[src/rtl/uart_tx_if.sv]
// Handshake and serial-line bundle between a byte producer and uart_tx.
// The producer drives the byte and frame options; uart_tx drives the line and status.
interface uart_tx_if #(
    parameter int unsigned DATA_WIDTH = 8
);
    logic [DATA_WIDTH-1:0] P_DATA;
    logic                  DATA_VALID;
    logic                  PAR_EN;
    logic                  PAR_TYP;
    logic [5:0]            prescale;
    logic                  TX_OUT;
    logic                  ready;
    logic                  busy;
    logic                  frame_done;

    modport master (
        output P_DATA,
        output DATA_VALID,
        output PAR_EN,
        output PAR_TYP,
        output prescale,
        input  TX_OUT,
        input  ready,
        input  busy,
        input  frame_done
    );

    modport slave (
        input  P_DATA,
        input  DATA_VALID,
        input  PAR_EN,
        input  PAR_TYP,
        input  prescale,
        output TX_OUT,
        output ready,
        output busy,
        output frame_done
    );
endinterface

[src/rtl/uart_tx.sv]
// UART transmitter: start bit, data MSB first, optional parity, one stop bit.
// Every bit lasts P clk cycles, P = captured prescale (0 means 64).
// All outputs are registered; a byte offered in the last stop cycle starts the
// next frame with no idle gap.
module uart_tx #(
    parameter int unsigned DATA_WIDTH = 8
) (
    input  logic     clk,
    input  logic     rst,
    uart_tx_if.slave bus
);

    localparam int unsigned BitCntW = $clog2(DATA_WIDTH);
    localparam logic [BitCntW-1:0] LastBit = BitCntW'(DATA_WIDTH - 1);

    typedef enum logic [2:0] {
        StIdle   = 3'd0,
        StStart  = 3'd1,
        StData   = 3'd2,
        StParity = 3'd3,
        StStop   = 3'd4
    } state_e;

    state_e                state_q, state_d;
    logic [5:0]            cnt_q, cnt_d;
    // Holds P-1, so prescale 0 wraps to 63 and yields a 64-cycle bit.
    logic [5:0]            pm1_q, pm1_d;
    logic [BitCntW-1:0]    bit_q, bit_d;
    logic [DATA_WIDTH-1:0] shift_q, shift_d;
    logic                  par_en_q, par_en_d;
    logic                  par_bit_q, par_bit_d;
    logic                  tx_q, tx_d;
    logic                  ready_q, ready_d;
    logic                  busy_q, busy_d;
    logic                  frame_done_q, frame_done_d;

    logic                  accept;
    logic                  last_cnt;
    logic                  load;

    assign accept   = bus.DATA_VALID && ready_q;
    assign last_cnt = (cnt_q == pm1_q);

    // Next-state, capture and registered-output computation for the frame FSM.
    always_comb begin
        state_d      = state_q;
        cnt_d        = last_cnt ? 6'd0 : cnt_q + 6'd1;
        pm1_d        = pm1_q;
        bit_d        = bit_q;
        shift_d      = shift_q;
        par_en_d     = par_en_q;
        par_bit_d    = par_bit_q;
        frame_done_d = 1'b0;
        load         = 1'b0;

        case (state_q)
            StIdle: begin
                cnt_d = 6'd0;
                if (accept) begin
                    load    = 1'b1;
                    state_d = StStart;
                end
            end
            StStart: begin
                if (last_cnt) begin
                    state_d = StData;
                    bit_d   = '0;
                end
            end
            StData: begin
                if (last_cnt) begin
                    if (bit_q == LastBit) begin
                        state_d = par_en_q ? StParity : StStop;
                    end else begin
                        bit_d   = bit_q + BitCntW'(1);
                        shift_d = {shift_q[DATA_WIDTH-2:0], 1'b0};
                    end
                end
            end
            StParity: begin
                if (last_cnt) begin
                    state_d = StStop;
                end
            end
            StStop: begin
                if (last_cnt) begin
                    frame_done_d = 1'b1;
                    if (accept) begin
                        load    = 1'b1;
                        state_d = StStart;
                    end else begin
                        state_d = StIdle;
                    end
                end
            end
            default: begin
                state_d = StIdle;
                cnt_d   = 6'd0;
            end
        endcase

        // Frame options are frozen here so later input changes cannot disturb the frame.
        if (load) begin
            cnt_d     = 6'd0;
            pm1_d     = bus.prescale - 6'd1;
            shift_d   = bus.P_DATA;
            par_en_d  = bus.PAR_EN;
            par_bit_d = bus.PAR_TYP ? ~^bus.P_DATA : ^bus.P_DATA;
        end

        case (state_d)
            StStart:  tx_d = 1'b0;
            StData:   tx_d = shift_d[DATA_WIDTH-1];
            StParity: tx_d = par_bit_d;
            default:  tx_d = 1'b1;
        endcase

        busy_d  = (state_d != StIdle);
        ready_d = (state_d == StIdle) || ((state_d == StStop) && (cnt_d == pm1_d));
    end

    // State and output registers; reset forces an idle line without waiting for clk.
    always_ff @(posedge clk or posedge rst) begin
        if (rst) begin
            state_q      <= StIdle;
            cnt_q        <= 6'd0;
            pm1_q        <= 6'd0;
            bit_q        <= '0;
            shift_q      <= '0;
            par_en_q     <= 1'b0;
            par_bit_q    <= 1'b0;
            tx_q         <= 1'b1;
            ready_q      <= 1'b1;
            busy_q       <= 1'b0;
            frame_done_q <= 1'b0;
        end else begin
            state_q      <= state_d;
            cnt_q        <= cnt_d;
            pm1_q        <= pm1_d;
            bit_q        <= bit_d;
            shift_q      <= shift_d;
            par_en_q     <= par_en_d;
            par_bit_q    <= par_bit_d;
            tx_q         <= tx_d;
            ready_q      <= ready_d;
            busy_q       <= busy_d;
            frame_done_q <= frame_done_d;
        end
    end

    assign bus.TX_OUT     = tx_q;
    assign bus.ready      = ready_q;
    assign bus.busy       = busy_q;
    assign bus.frame_done = frame_done_q;

endmodule

[src/flat_wrapper.sv]
// flat-port wrapper written by rule: the top's interface ports become plain ports
module uart_tx_flat 
#(
    parameter int unsigned DATA_WIDTH = 8
)
  (clk, rst, bus_P_DATA, bus_DATA_VALID, bus_PAR_EN, bus_PAR_TYP, bus_prescale, bus_TX_OUT, bus_ready, bus_busy, bus_frame_done);
  uart_tx_if #(.DATA_WIDTH(DATA_WIDTH)) bus_i ();
  input  logic clk;
  input  logic rst;
  input wire logic [$bits(bus_i.P_DATA)-1:0] bus_P_DATA;
  input wire logic [$bits(bus_i.DATA_VALID)-1:0] bus_DATA_VALID;
  input wire logic [$bits(bus_i.PAR_EN)-1:0] bus_PAR_EN;
  input wire logic [$bits(bus_i.PAR_TYP)-1:0] bus_PAR_TYP;
  input wire logic [$bits(bus_i.prescale)-1:0] bus_prescale;
  output wire logic [$bits(bus_i.TX_OUT)-1:0] bus_TX_OUT;
  output wire logic [$bits(bus_i.ready)-1:0] bus_ready;
  output wire logic [$bits(bus_i.busy)-1:0] bus_busy;
  output wire logic [$bits(bus_i.frame_done)-1:0] bus_frame_done;
  assign bus_i.P_DATA = bus_P_DATA;
  assign bus_i.DATA_VALID = bus_DATA_VALID;
  assign bus_i.PAR_EN = bus_PAR_EN;
  assign bus_i.PAR_TYP = bus_PAR_TYP;
  assign bus_i.prescale = bus_prescale;
  assign bus_TX_OUT = bus_i.TX_OUT;
  assign bus_ready = bus_i.ready;
  assign bus_busy = bus_i.busy;
  assign bus_frame_done = bus_i.frame_done;
  uart_tx #(.DATA_WIDTH(DATA_WIDTH)) u_core (.clk(clk), .rst(rst), .bus(bus_i));
endmodule
[config.mk]
export PLATFORM = asap7
export DESIGN_NAME = uart_tx_flat
export DESIGN_NICKNAME = d
export VERILOG_FILES = /design/src/rtl/uart_tx_if.sv /design/src/rtl/uart_tx.sv /design/src/flat_wrapper.sv
export SDC_FILE = /design/constraint.sdc
export NUM_CORES = 1
export LEC_CHECK = 0
export ABC_AREA = 1
export BUFFER_PORTS_ARGS = -buffer_cell BUFx2_ASAP7_75t_R
export CORE_ASPECT_RATIO = 1.25
export CORE_UTILIZATION = 27
export CORNER = BC
export CTS_CLUSTER_SIZE = 16
export DETAILED_ROUTE_END_ITERATION = 10
export PLACE_DENSITY = 0.48
export SLEW_MARGIN = 20
export SYNTH_ARGS = -nofsm -noshare
export SYNTH_HDL_FRONTEND = slang
export SYNTH_SLANG_ARGS = --single-unit
[constraint.sdc]
# times in ps, capacitances in fF
create_clock -name clk -period 230 [get_ports clk]
set_clock_uncertainty 5 [all_clocks]
set_input_delay 34.5 -clock clk [delete_from_list [all_inputs] [get_ports clk]]
set_output_delay 34.5 -clock clk [all_outputs]
set_load 0.5 [all_outputs]
==> flow_summary.json <==
{
  "r2r_cells": 10,
  "synth_area_leader_cell": "DFFASRHQNx1",
  "fin_nets": 348,
  "wirelength_m2_um": 245,
  "clock_latency_ps": 42,
  "drc": 0,
  "slew_headroom_pct": 74.7,
  "fin_area_um2": 42.8,
  "clk_pin_slew_ps": 18,
  "cts_root_buf": "BUFx4",
  "ant_nets": 0,
  "cts_tree": "done",
  "cts.path.max_buffers": 2,
  "synthFlopType": "DFFASRHQNx1",
  "drtIter0Drc": 52,
  "place_inst": 413,
  "grt_max_degree": 18,
  "synthTopCellsByArea": "DFFASRHQNx1, XOR2x2, NOR2x1",
  "antennaDiodeCount": 0,
  "avgSynthCellArea_um2": 0.137,
  "finalHoldViolations": 0,
  "rsz0062_at_grt": "yes",
  "fillers": 614,
  "die_y_um": 14.6,
  "required_ps": 253,
  "r2r_end": "u_core.bus.ready",
  "cp-start-kind": "flip-flop",
  "die-area_um2": 177,
  "syn_area_um2": 34.4,
  "wl_um": 644,
  "fin_util_pct": 34.3,
  "clock-sinks": 32,
  "core-area_um2": 125,
  "ios": 23,
  "cp_data_arrival_time_ps": 252,
  "cp_max_fo": 17,
  "rows": 46,
  "grt_first_pass_wirelength_um": 1050,
  "cts-buffers-inserted": 5,
  "gp_congestion": 0.516,
  "yosys.area.top_type_share_pct": 35.3,
  "irDropWorstVdd_v": 0.00567,
  "postPlaceCellArea_um2": 41.6,
  "topRoutingLayerUsed": "M5",
  "port_buffers": 22,
  "finalCritPeriodShare_pct": 99.3,
  "tightestPinTransition_ps": 81.0,
  "totalPowerFinal_mw": 1.37,
  "drt-vias-per-instance": 5.21,
  "yosysSeqAreaShare_pct": 35.3,
  "path_class": "reg2reg",
  "wl_per_cell_um": 1.53,
  "synthArstFlopShare_pct": 100,
  "track_usage_pct": 4.77,
  "syn_inst": 250,
  "r2r_start": "u_core.pm1_q[1]",
  "drv_cap": 0,
  "grt_pass1_vias": 2190,
  "outcome": "finished, final reports clean",
  "instances_no_fill": 422,
  "drtPass1Iterations": 3,
  "cts_max_level": 2,
  "max_clock_freq_mhz": 4380,
  "end_kind": "flip-flop",
  "hpwl_um": 524,
  "p_per_area_mw_per_mm2": 32000,
  "grt_overflow": 0,
  "setup_tns_ps": 0,
  "period_minus_slack_ps": 228,
  "dr_wl_m3_um": 348,
  "areaGrowthSynthToFinish_pct": 24.7,
  "via_count": 2198,
  "final_max_slew_viol_count": 0,
  "start_util_pct": 27.5,
  "synth_seq_cells": 32,
  "route.m4.wl_um": 24,
  "rrSetupSlack_ps": 2,
  "die_w_um": 12.1,
  "yosys_warnings": 1,
  "drive_above_1_share_pct": 32.7,
  "hold_class": "in2async",
  "yosysMostFrequentCell": "INVx1",
  "synth_cell_types": 29,
  "finalSetupViolCount": 0,
  "yosys-top-cells-count": "INVx1, DFFASRHQNx1, NOR2x1",
  "leakage_nw": 22.6
}
==> timing repair <==
| item | 4_1_cts | 5_1_grt |
|---|---|---|
| setup endpoints to repair | 0 | 1 |
| gates resized for setup | 0 | 3 |
| setup buffers | 0 | 0 |
| hold endpoints to repair | 1 | 0 |
| hold buffers | 1 | 0 |
==> how the worst max path moves through the flow <==
stage / start / end
finish: u_core.pm1_q[1] / u_core.bus.ready
detailed placement: u_core.cnt_q[1] / u_core.bus.ready
global route: u_core.cnt_q[0] / u_core.bus.ready
CTS: u_core.cnt_q[1] / u_core.bus.ready
global placement: u_core.pm1_q[1] / u_core.bus.ready
floorplan: u_core.pm1_q[1] / u_core.bus.ready
==> cell usage in the layout (no fill, tap or decap), drive strengths merged <==
master / instances
AND4: 1
AO21: 7
DFFASRHQN: 32
NAND3: 8
AND3: 6
XOR2: 21
AND2: 10
NOR2: 31
INV: 53
AO221: 6
OR4: 2
OA21: 4
AO32: 1
TIEHI: 32
NAND2: 21
AOI21: 18
AOI22: 1
OAI21: 15
NOR3: 3
BUF: 50
XNOR2: 8
==> stage by stage <==
step	hold WS, ps	worst slack [ps]
after floorplan	32.4	7.00
after global placement	34.7	5.63
after detailed placement	35.3	3.80
after CTS	1.19	1.06
after global routing	1.59	-4.22
final	0.677	1.55
==> cell families after synthesis <==
logic type / after synthesis / share of synthesized area, %
and+or+nand+nor: 82 / 25.4
buffers and inverters: 54 / 7.81
AOI/OAI and AO/OA: 52 / 17.5
DFF: 32 / 35.3
xor gates and xnor gates: 29 / 13.8
other: 1 / 0.127
==> worst max-delay path, stage by stage (launching register included) <==
cell and delay, ps:
DFFASRHQNx1 52, XOR2x1 23, NOR2x2 17, NAND3x2 19, AOI21x1 10, BUFx6f 20, NAND2x1 18, AOI21x1 11
NOR2x1 12, NAND3x1 9, OAI21x1 10
==> layer usage <==
metal | global-route usage (%) | vias to the layer above
M1 | - | 895
M2 | 9.70 | 1227
M3 | 10.3 | 56
M4 | 1.10 | 20
M5 | 2.01 | 0
M6 | 0 | 0
M7 | 0 | -
==> power breakdown <==
part | switching (mW) | internal, mW | total (mW)
combinational | 0.484 | 0.350 | 0.834
sequential | 0.0672 | 0.300 | 0.367
clock | 0.0821 | 0.0861 | 0.168
total | 0.634 | 0.735 | 1.37
==> layout make-up <==
cell class	count	area (um^2)	share of cell area [%]
Clock buffer	6	0.744	1.74
Inverter	51	2.32	5.41
Sequential cell	32	12.1	28.3
Clock inverter	2	0.160	0.374
Tap cell	92	2.68	6.26
Timing Repair Buffer	44	3.63	8.48
Tie cell	32	1.40	3.27
Multi-Input combinational cell	163	19.8	46.2
==> state kept, by name, summed over array words and instances (netlist names) <==
name / cells
u_core.par_bit_q: 1
u_core.bus.ready: 1
u_core.bus.busy: 1
u_core.pm1_q: 6
u_core.shift_q: 8
u_core.bit_q: 3
u_core.cnt_q: 6
u_core.par_en_q: 1
u_core.bus.frame_done: 1
u_core.state_q: 3
u_core.bus.TX_OUT: 1
Power figures use the tool's default switching activity.
